File: src/rtl/tt_scanner.sv
// Truth-table scanner: sweeps a_out over all codes, samples f_in after a settle delay and builds ON/DC masks.
// Optional build macro TT_ZPROBE_EN: sim-only classification of a high-Z/X f_in as don't-care (f_drv ignored).
module tt_scanner #(
  parameter int WIDTH  = 4,
  parameter int SETTLE = 1
) (
  input  logic                    clk,
  input  logic                    rst,
  input  logic                    start,
  input  logic                    f_in,
  input  logic                    f_drv,
  output logic [WIDTH-1:0]        a_out,
  output logic                    busy,
  output logic                    done,
  output logic [(1<<WIDTH)-1:0]   on_mask,
  output logic [(1<<WIDTH)-1:0]   dc_mask
);

  localparam int MW = 1 << WIDTH;
  localparam logic [3:0]       SETTLE_LD = 4'(SETTLE);
  localparam logic [WIDTH-1:0] A_LAST    = '1;

  typedef enum logic [1:0] {
    S_IDLE,
    S_SETTLE,
    S_SAMPLE,
    S_FIN
  } state_t;

  // With no settle time each vector goes straight to its sample cycle.
  localparam state_t VEC_ENTRY = (SETTLE == 0) ? S_SAMPLE : S_SETTLE;

  state_t           state_q, state_d;
  logic [3:0]       cnt_q, cnt_d;
  logic [WIDTH-1:0] a_q, a_d;
  logic [MW-1:0]    on_q, on_d;
  logic [MW-1:0]    dc_q, dc_d;
  logic             samp_on, samp_dc;

  always_comb begin
`ifdef TT_ZPROBE_EN
    samp_dc = (f_in === 1'bz) || (f_in === 1'bx);
    samp_on = !samp_dc && (f_in === 1'b1);
`else
    samp_dc = !f_drv;
    samp_on = f_drv && f_in;
`endif
  end

  always_comb begin
    state_d = state_q;
    cnt_d   = cnt_q;
    a_d     = a_q;
    on_d    = on_q;
    dc_d    = dc_q;
    case (state_q)
      S_IDLE, S_FIN: begin
        if (start) begin
          state_d = VEC_ENTRY;
          cnt_d   = SETTLE_LD;
          a_d     = '0;
          on_d    = '0;
          dc_d    = '0;
        end else begin
          state_d = S_IDLE;
        end
      end
      S_SETTLE: begin
        cnt_d = cnt_q - 4'd1;
        if (cnt_q <= 4'd1) begin
          state_d = S_SAMPLE;
        end
      end
      S_SAMPLE: begin
        if (samp_on) on_d[a_q] = 1'b1;
        if (samp_dc) dc_d[a_q] = 1'b1;
        // The sweep stops at the all-ones code; a_out never wraps.
        if (a_q == A_LAST) begin
          state_d = S_FIN;
        end else begin
          a_d     = a_q + 1'b1;
          cnt_d   = SETTLE_LD;
          state_d = VEC_ENTRY;
        end
      end
      default: state_d = S_IDLE;
    endcase
  end

  always_ff @(posedge clk or posedge rst) begin
    if (rst) begin
      state_q <= S_IDLE;
      cnt_q   <= '0;
      a_q     <= '0;
      on_q    <= '0;
      dc_q    <= '0;
    end else begin
      state_q <= state_d;
      cnt_q   <= cnt_d;
      a_q     <= a_d;
      on_q    <= on_d;
      dc_q    <= dc_d;
    end
  end

  assign a_out   = a_q;
  assign busy    = (state_q == S_SETTLE) || (state_q == S_SAMPLE);
  assign done    = (state_q == S_FIN);
  assign on_mask = on_q;
  assign dc_mask = dc_q;

endmodule

File: config.mk
export PLATFORM = asap7
export DESIGN_NAME = tt_scanner
export DESIGN_NICKNAME = d
export VERILOG_FILES = /design/src/rtl/tt_scanner.sv
export SDC_FILE = /design/constraint.sdc
export NUM_CORES = 1
export LEC_CHECK = 0
export ABC_AREA = 1
export BUFFER_PORTS_ARGS = -buffer_cell BUFx2_ASAP7_75t_R
export CAP_MARGIN = 20
export CORE_MARGIN = 1
export CORE_UTILIZATION = 35
export CORNER = TC
export CTS_BUF_LIST = BUFx4_ASAP7_75t_R BUFx8_ASAP7_75t_R
export CTS_CLUSTER_DIAMETER = 15
export DETAILED_ROUTE_END_ITERATION = 12
export SLEW_MARGIN = 40
export SYNTH_ARGS = -nofsm -noshare
export SYNTH_HDL_FRONTEND = slang
export SYNTH_SLANG_ARGS = --single-unit
File: constraint.sdc
# times in ps, capacitances in fF
create_clock -name clk -period 740 [get_ports clk]
set_clock_uncertainty 20 [all_clocks]
set_input_delay 185 -clock clk [delete_from_list [all_inputs] [get_ports clk]]
set_output_delay 185 -clock clk [all_outputs]
set_load 1 [all_outputs]
==> results of run 1 <==
==> worst paths after layout <==
path	endpoint	slack (ps)	depth (start not counted)
worst max register to register	on_mask[15]	430	5
worst max-delay path	busy	311	2
min in group asynchronous	dc_mask[2]	147	3
worst min register to register	dc_mask[0]	37	1
worst min-delay path	dc_mask[0]	37	1
max in group asynchronous	cnt_q[3]	518	3
==> power breakdown <==
group / switching [W] / internal (W)
combinational: 0.0000506 / 0.0000322
clock: 0.0000209 / 0.0000195
sequential: 0.0000112 / 0.0000521
==> final cells by class <==
class / instances / area [um^2] / share of cell area (%)
tie cells: 42 / 1.84 / 4.67
clock buffers: 7 / 0.787 / 2.00
multi-input cells: 127 / 13.0 / 33.1
inverters: 46 / 2.07 / 5.27
clock inverters: 1 / 0.0583 / 0.148
flip-flops and latches: 42 / 15.9 / 40.5
well taps: 70 / 2.04 / 5.19
repair buffers: 45 / 3.59 / 9.12
==> per-layer routing <==
metal | vias up | GRT usage (%)
M7 | - | 0
M6 | 0 | 0
M5 | 0 | 1.68
M4 | 22 | 2.10
M3 | 82 | 9.94
M2 | 1088 | 12.0
M1 | 820 | -
==> cells in the final DEF (no fill, tap or decap), drive strengths merged <==
| cell type | n |
|---|---|
| BUF | 52 |
| INV | 47 |
| DFFASRHQN | 42 |
| TIEHI | 42 |
| NAND2 | 37 |
| AOI21 | 31 |
| NOR2 | 12 |
| AND3 | 11 |
| OAI21 | 8 |
| AO21 | 7 |
| AND4 | 6 |
| AND2 | 5 |
| XOR2 | 2 |
| OR3 | 2 |
| XNOR2 | 1 |
| NAND3 | 1 |
| OR2 | 1 |
| OA21 | 1 |
| NOR3 | 1 |
| OAI22 | 1 |
==> metrics by stage <==
stage	worst slack [ps]	cells	area [um^2]	utilization [%]	total power [W]
CTS	310	378	38.9	43.0	0.000182
floorplan	408	268	34.2	-	0.000138
detailed placement	330	370	38.0	42.1	0.000142
global route	303	380	39.3	43.5	0.000195
finish	311	380	39.3	43.5	0.000187
global placement	334	370	38.0	42.1	0.000142
==> logic make-up after synthesis <==
family          count (synthesis)  synth area share [%]
buf+inv                        57                  10.7
compound gates                 48                  16.7
simple gates                   76                  21.9
flops                          42                  49.1
xor+xnor                        3                  1.48
other cells                     1                 0.135
==> flip-flops by register name, summed over array words and instances (netlist names) <==
signal / flops
on_mask: 16
dc_mask: 16
a_out: 4
cnt_q: 4
state_q: 2
==> out/results.ini, run 1 <==
[outcome]
outcome=finished clean

[sta]
rsz0062_at_grt=false
timing.final.setup_violations=0
tns_ps=0
slew_headroom_pct=47.3
fmax_mhz=2330
final_hold_viol_count=0
tightest_slew_ps=169
period_needed_ps=429
slew_viol_final=0
period_share_pct=58.0
worst_hold_slack_ps=37.0

[floorplanning]
die-area_um2=135
pin_count=43
coreArea_um2=90.3
initial_utilization_pct=35.9
num_rows=35
die_h_um=11.6
die_w_um=11.6

[critical_path]
r2r_start=state_q[0]
cpLargestDelayFamily=flip-flops
worst-path-buf-inv=1
critPathMaxFanout=6
endpoint_kind=output pin
worstSetupPathType=register to output pin
crit_slowest_cell=DFFASRHQNx1
cp.required_ps=535
cp_cell_sequence=XOR2x2 > BUFx2
cp-startpoint=state_q[1]
worstSetupStartpointType=register
worstPathArrival_ps=224
slowest_delay_ps=89

[synth]
yosys_warnings=1
synth_top_cell_by_area=DFFASRHQNx1
synth_ff_type=DFFASRHQNx1
avgSynthCellArea_um2=0.143
ys_types=26
synthArstFlopShare_pct=100
synthesis.area_um2=32.4
syn_inst=227
ys_top_cells_by_area=DFFASRHQNx1 49%, AOI21x1 11%, NAND2x1 10%, INVx1 5.7%, AND3x1 3.0%
ys_ff_latch=42
synth_top_area_share_pct=49.1
synth_commonest_cells=42 x DFFASRHQNx1, 42 x INVx1, 37 x NAND2x1, 31 x AOI21x1, 11 x AND3x1
synth-seq-area-share_pct=49.1

[pwr]
leakage_nw=27.9
ir_worst_vdd_v=0.00147
power_density_mw_per_mm2=4750

[grt]
grt_pass1_vias=2008
grt_max_degree=43
grt_overflow=0
grt_pass1_wl_um=931
grtUsageTotal_pct=5.22

[clock_tree]
max-clock-path-buffers=2
clock_latency_ps=56
clockRootBuffer=BUFx4
clk_pin_slew_worst_paths_ps=24
hold_buffers=0
cts_setup_buffers=0
cts.sink_count=42
cts_tree=done
cts_inserted_buffers=5
ctsResizeCount=0
h-tree-depth=2

[placement]
port_buffers=42
dpl.hpwl_um=424
gp_congestion=0.516

[drt]
routed_wl_um=537
wire_per_inst_um=1.41
top_layer=M5
drt_iter0_markers=16
ant_nets=0
wl_m4_um=39
dr.pass1.iters=2
drc_errors=0
vias_per_cell=5.29
routedLengthm2_um=226
num_vias=2012
wl_m3_um=250

[min_path]
worstHoldStart=dc_mask[0]
hold_path_class=register to register

[final_layout]
syn_to_final_growth_pct=21.2
antennaDiodeCount=0
drive_above_1_share_pct=22.9
nFillCells=532
nets=314

[run]
cap_violations=0

No activity file was read; power rests on OpenSTA's default activity.
==> run 2: changes to the inputs <==
--- a/config.mk
+++ b/config.mk
@@ -5,7 +5,7 @@
 export SDC_FILE = /design/constraint.sdc
 export NUM_CORES = 1
 export LEC_CHECK = 0
-export ABC_AREA = 1
+export ABC_AREA = 0
 export BUFFER_PORTS_ARGS = -buffer_cell BUFx2_ASAP7_75t_R
 export CAP_MARGIN = 20
 export CORE_MARGIN = 1
==> constraint.sdc (replaced) <==
# times in ps, capacitances in fF
create_clock -name clk -period 360 [get_ports clk]
set_clock_uncertainty 20 [all_clocks]
set_input_delay 90 -clock clk [delete_from_list [all_inputs] [get_ports clk]]
set_output_delay 90 -clock clk [all_outputs]
set_load 1 [all_outputs]
==> run 2 against run 1 <==
Against the previous run: area after synthesis shrank 8.0%; count of clock-buffer cells in the layout shrank 2; power grew 100%; routed wire length grew 7.1%; clock power grew 92%; combinational power grew 110%; sequential power grew 100%; critical path type unchanged; critical endpoint unchanged.
==> out/results.ini, run 2 <==
[final_layout]
ff_latch_area_um2=15.9  ; unchanged
drive_above_1_share_pct=32.4  ; +9.5 points
nFillCells=481  ; -9.6%
final_cell_mix=43 x INVx1, 42 x DFFASRHQNx1, 42 x TIEHIx1, 42 x BUFx2
final_common_cell=INVx1
final_area_um2=37.1  ; -5.7%
multi_input_area_um2=11.2  ; -14%
nets=297  ; -5.4%
final_cells=359  ; -5.5%
antennaDiodeCount=0  ; unchanged
syn_to_final_growth_pct=24.4
fin_util_pct=45.3  ; +1.8 points

[sta]
final_hold_viol_count=0  ; unchanged
slew_viol_final=0  ; unchanged
slew_headroom_pct=59.2  ; +12 points
fmax_mhz=3010
tns_ps=0  ; unchanged
period_needed_ps=332
timing.final.setup_violations=0  ; unchanged
period_share_pct=92.3
rsz0062_at_grt=false
fin_ws_ps=27.8  ; -283 ps
tightest_slew_ps=131  ; -38.2 ps

[clock_tree]
clockRootBuffer=BUFx4
h-tree-depth=2  ; unchanged
cts_setup_buffers=0  ; unchanged
cts.sink_count=42  ; unchanged
hold_buffers=0  ; unchanged
cts_tree=done
max-clock-path-buffers=2  ; unchanged
cts_inserted_buffers=5  ; unchanged
clock_latency_ps=57  ; about the same
clk_pin_slew_worst_paths_ps=25  ; about the same
ctsResizeCount=0  ; unchanged

[drt]
num_vias=2051  ; +1.9%
drt_iter0_markers=66  ; +50
wl_m3_um=266  ; +6.4%
drc_errors=0  ; unchanged
wire_per_inst_um=1.60  ; +13%
routed_wl_um=575  ; +7.1%
vias_per_cell=5.71  ; +7.9%
wl_m4_um=48  ; +23%
ant_nets=0  ; unchanged
routedLengthm2_um=242  ; +7.1%
dr.pass1.iters=4  ; +2

[placement]
gp_congestion=0.520  ; +0.87%
placed_area_um2=36.3  ; -4.5%
pre_cts_ws_ps=76.9  ; -253 ps
port_buffers=42  ; unchanged
dpl.hpwl_um=410  ; -3.1%
placedCellCount=351  ; -5.1%

[floorplanning]
die_h_um=11.2  ; -3.4%
coreArea_um2=81.8  ; -9.4%
die_w_um=11.2  ; -3.4%
die-area_um2=126  ; -6.7%
num_rows=33  ; -5.7%
pin_count=43  ; unchanged
initial_utilization_pct=36.5  ; +0.55 points

[grt]
grt_overflow=0  ; unchanged
grt_pass1_wl_um=937  ; +0.64%
grtUsageTotal_pct=5.84  ; +0.62 points
grt_pass1_vias=1925  ; -4.1%
grt_max_degree=43  ; unchanged

[pwr]
ir_worst_vdd_v=0.00224  ; +53%
leakage_nw=27.0  ; -3.2%
power_density_mw_per_mm2=10200  ; +120%

[critical_path]
worstPathArrival_ps=222  ; -2 ps
cp_cell_sequence=XNOR2x2 > INVx1 > BUFx2
critPathMaxFanout=4  ; -2
cp.required_ps=250  ; -285 ps
cpLargestDelayFamily=flip-flops
slowest_delay_ps=76  ; -13 ps
worst-path-buf-inv=2  ; +1
endpoint_kind=output pin
worstSetupPathType=register to output pin
worstSetupStartpointType=register
crit_slowest_cell=DFFASRHQNx1
ff2ff_path_depth=4  ; -1
path_depth=3  ; +1

[synth]
yosys_warnings=1  ; unchanged
ys_ff_latch=42  ; unchanged
synth-seq-area-share_pct=53.4  ; +4.3 points
yosysMostFrequentCell=INVx1
avgSynthCellArea_um2=0.145  ; +1.3%
synth_commonest_cells=43 x INVx1, 42 x DFFASRHQNx1, 30 x NOR2x1, 30 x OA21x2, 10 x NAND2x1
synth_ff_type=DFFASRHQNx1
ys_top_cells_by_area=DFFASRHQNx1 53%, OA21x2 10%, NOR2x1 8.8%, INVx1 6.3%, OR5x1 3.1%
ys_types=28  ; +7.7%
synthesis.area_um2=29.8  ; -8.0%
synthArstFlopShare_pct=100  ; unchanged
syn_inst=206  ; -9.3%
synth_top_cell_by_area=DFFASRHQNx1
synth_top_area_share_pct=53.4  ; +4.3 points

[outcome]
outcome=finished clean

[min_path]
whs_path_depth=1  ; unchanged
hold_path_class=register to register

[run]
cap_violations=0  ; unchanged

run 2: cell types whose count changed after synthesis, moves of 5 or more:
| cell | delta |
|---|---|
| AOI21x1 | -26 |
| OAI21x1 | -6 |
| AO21x1 | -5 |
| AND3x1 | -9 |
| OR5x1 | +8 |
| AND4x1 | -5 |
| OA21x2 | +29 |
| NOR2x1 | +22 |
| NAND2x1 | -27 |
run 2: area by class of cell:
| type | count | area share [%] |
|---|---|---|
| Sequential cell | 42 | 42.9 |
| Tie cell | 42 | 4.95 |
| Timing Repair Buffer | 46 | 9.36 |
| Inverter | 44 | 5.23 |
| Multi-Input combinational cell | 111 | 30.3 |
| Clock buffer | 5 | 1.38 |
| Clock inverter | 3 | 0.669 |
| Tap cell | 66 | 5.19 |
run 2: kinds of logic (layout without fill, tap and decap cells):
group           after synthesis  after routing  share of synthesized area, %
fa+ha+maj                     1              1                         0.440
other cells                   1             42                         0.147
buf+inv                      52             98                          8.80
simple gates                 63             63                          19.8
flops                        42             42                          53.4
xor+xnor                      3              3                          1.61
compound gates               44             44                          15.8
run 2: worst reg2reg max path, delay by kind of cell, from the launching register on:
kind / cells / stage delay [ps]
AO/OA/AOI/OAI: 1 / 29
flip-flops: 1 / 78
AND/OR/NAND/NOR: 3 / 140
run 2: final timing paths:
kind	startpoint	endpoint	slack [ps]
min in group asynchronous	rst	on_mask[10]	48
max	state_q[0]	busy	28
min reg2reg	on_mask[1]	on_mask[1]	38
min	on_mask[1]	on_mask[1]	38
max in group asynchronous	rst	on_mask[1]	236
max reg2reg	a_out[0]	a_out[2]	76
run 2: routing by layer:
| layer | track usage (%) | part of all wire, % |
|---|---|---|
| M7 | 0 | 0 |
| M6 | 0 | 0 |
| M5 | 1.88 | 3.1 |
| M4 | 2.36 | 8.3 |
| M3 | 10.6 | 46 |
| M2 | 14.0 | 42 |
run 2: report_power, final:
part	switching, W	total, W	internal, W
registers	0.0000184	0.000128	0.000110
logic	0.000110	0.000174	0.0000635
clock network	0.0000482	0.0000775	0.0000293
total	0.000177	0.000380	0.000202
run 2: through the flow:
stage	hold WS [ps]	total power, W
after floorplan	35.2	0.000273
after global placement	38.8	0.000306
after detailed placement	39.3	0.000306
after CTS	38.4	0.000383
after global routing	39.4	0.000397
final	37.9	0.000380
==> run 3: changes to the inputs <==
==> constraint.sdc (replaced) <==
# times in ps, capacitances in fF
create_clock -name clk -period 300 [get_ports clk]
set_clock_uncertainty 20 [all_clocks]
set_input_delay 45 -clock clk [delete_from_list [all_inputs] [get_ports clk]]
set_output_delay 45 -clock clk [all_outputs]
set_load 1 [all_outputs]
==> run 3 against run 2 <==
Against the previous run: via count increased by 1.2%; worst setup slack got worse by 12 ps; hold slack got worse by 32 ps; critical path type unchanged; highest routed layer unchanged.
==> out/results.ini, run 3 (synthesis gave the netlist of run 2 again) <==
[outcome]
outcome=finished clean

[critical_path]
cp.required_ps=235  ; -15 ps
worstSetupStartpointType=register
endpoint_kind=output pin
worstPathArrival_ps=219  ; -3 ps
worstSetupPathType=register to output pin
critPathMaxFanout=5  ; +1

[grt]
grt_overflow=0  ; unchanged
grt_max_degree=43  ; unchanged
grt_pass1_wl_um=937  ; unchanged
grt_pass1_vias=1924  ; -0.052%
grtUsageTotal_pct=5.84  ; about the same

[drt]
drt_iter0_markers=55  ; -17%
ant_nets=0  ; unchanged
vias_per_cell=5.72  ; +0.10%
num_vias=2076  ; +1.2%
dr.pass1.iters=4  ; unchanged
wire_per_inst_um=1.58  ; -1.1%
routed_wl_um=575  ; unchanged
drc_errors=0  ; unchanged

[placement]
port_buffers=42  ; unchanged
gp_congestion=0.517  ; -0.62%
dpl.hpwl_um=419  ; +2.0%

[sta]
worst_hold_slack_ps=5.95  ; -32.0 ps
period_needed_ps=284
tns_ps=0  ; unchanged
slew_viol_final=0  ; unchanged
fmax_mhz=3520
timing.final.setup_violations=0  ; unchanged
tightest_slew_ps=133  ; +2.36 ps
slew_headroom_pct=58.5  ; -0.74 points
final_hold_viol_count=0  ; unchanged
rsz0062_at_grt=false
period_share_pct=94.8

[pwr]
ir_worst_vdd_v=0.00387  ; +73%
pwr-share-clk_pct=19.5  ; -0.9 points
power_density_mw_per_mm2=12400  ; +22%
swShare_pct=44.2  ; -2.5 points
leakage_nw=27.9  ; +3.3%
p_int_w=0.000261  ; +29%
p_seq_share_pct=32.8  ; -0.9 points
p_comb_share_pct=47.7  ; +1.9 points
p_sw_w=0.000206  ; +17%

[min_path]
hold_path_class=input port to register

[final_layout]
drive_above_1_share_pct=33.3  ; +0.91 points
nets=302  ; +1.7%
antennaDiodeCount=0  ; unchanged
final_common_cell=INVx1
syn_to_final_growth_pct=25.9
final_cell_mix=43 x INVx1, 42 x DFFASRHQNx1, 42 x TIEHIx1, 42 x BUFx2

[floorplanning]
die-area_um2=126  ; unchanged
die_h_um=11.2  ; unchanged
initial_utilization_pct=36.5  ; unchanged
pin_count=43  ; unchanged
num_rows=33  ; unchanged
coreArea_um2=81.8  ; unchanged
die_w_um=11.2  ; unchanged

[clock_tree]
max-clock-path-buffers=2  ; unchanged
hold_buffers=0  ; unchanged
cts_inserted_buffers=5  ; unchanged
clockRootBuffer=BUFx4
h-tree-depth=2  ; unchanged
clk_pin_slew_worst_paths_ps=23  ; -2 ps
cts_tree=done
cts.sink_count=42  ; unchanged
ctsResizeCount=0  ; unchanged
clock_latency_ps=55  ; -2 ps
cts_setup_buffers=0  ; unchanged

[run]
cap_violations=0  ; unchanged

[run 3: changes by cell type in the layout (fill, tap and decap cells not counted)]
cell | before | now
INVx5 | 1 | 0
BUFx4 | 5 | 7
BUFx3 | 3 | 7
INVx3 | 2 | 0
BUFx6f | 1 | 2
[run 3: routing by layer]
metal | vias to the layer above | wire length [um] | track usage [%]
M5 | 0 | 16 | 1.64
M2 | 1132 | 229 | 14.1
M4 | 24 | 65 | 2.45
M6 | 0 | 0 | 0
M3 | 121 | 263 | 10.6
M7 | - | 0 | 0
M1 | 799 | - | -
[run 3: layout make-up]
class                           count  area, um^2
Multi-Input combinational cell    111        11.2
Fill cell                         468        44.3
Inverter                           44        1.94
Sequential cell                    42        15.9
Clock buffer                        7       0.714
Timing Repair Buffer               51        3.97
Tie cell                           42        1.84
Tap cell                           66        1.92
[run 3: metrics by stage]
step	cells	power (W)	utilization, %	worst slack, ps	cell area [um^2]
6_report	363	0.000467	45.9	15.5	37.5
4_1_cts	363	0.000470	45.9	13.1	37.5
5_1_grt	363	0.000487	45.9	6.77	37.5
3_5_place_dp	356	0.000380	45.0	34.6	36.8
2_1_floorplan	247	0.000327	-	23.3	31.6
3_3_place_gp	356	0.000380	45.0	38.5	36.8
[run 3: path summary, 6_finish.rpt]
| path | startpoint | cells past startpoint | to | slack [ps] |
|---|---|---|---|---|
| max | state_q[1] | 3 | busy | 16 |
| min | start | 3 | state_q[0] | 6 |
| max reg2reg | state_q[0] | 4 | a_out[1] | 33 |
| min reg2reg | on_mask[15] | 1 | on_mask[15] | 36 |
| max in group asynchronous | rst | 3 | dc_mask[5] | 216 |
| min in group asynchronous | rst | 3 | on_mask[10] | 6 |
[run 3: worst max-delay path: stages (launching register included)]
cell,delay (ps)
DFFASRHQNx1,75
XNOR2x2,46
INVx1,19
BUFx2,23
[run 3: power groups by stage]
stage          combinational, W  sequential, W   clock, W
2_1_floorplan          0.000174       0.000153          0
3_3_place_gp           0.000223       0.000156          0
3_5_place_dp           0.000223       0.000157          0
4_1_cts                0.000224       0.000153  0.0000928
5_1_grt                0.000235       0.000155  0.0000975
6_report               0.000223       0.000153  0.0000912
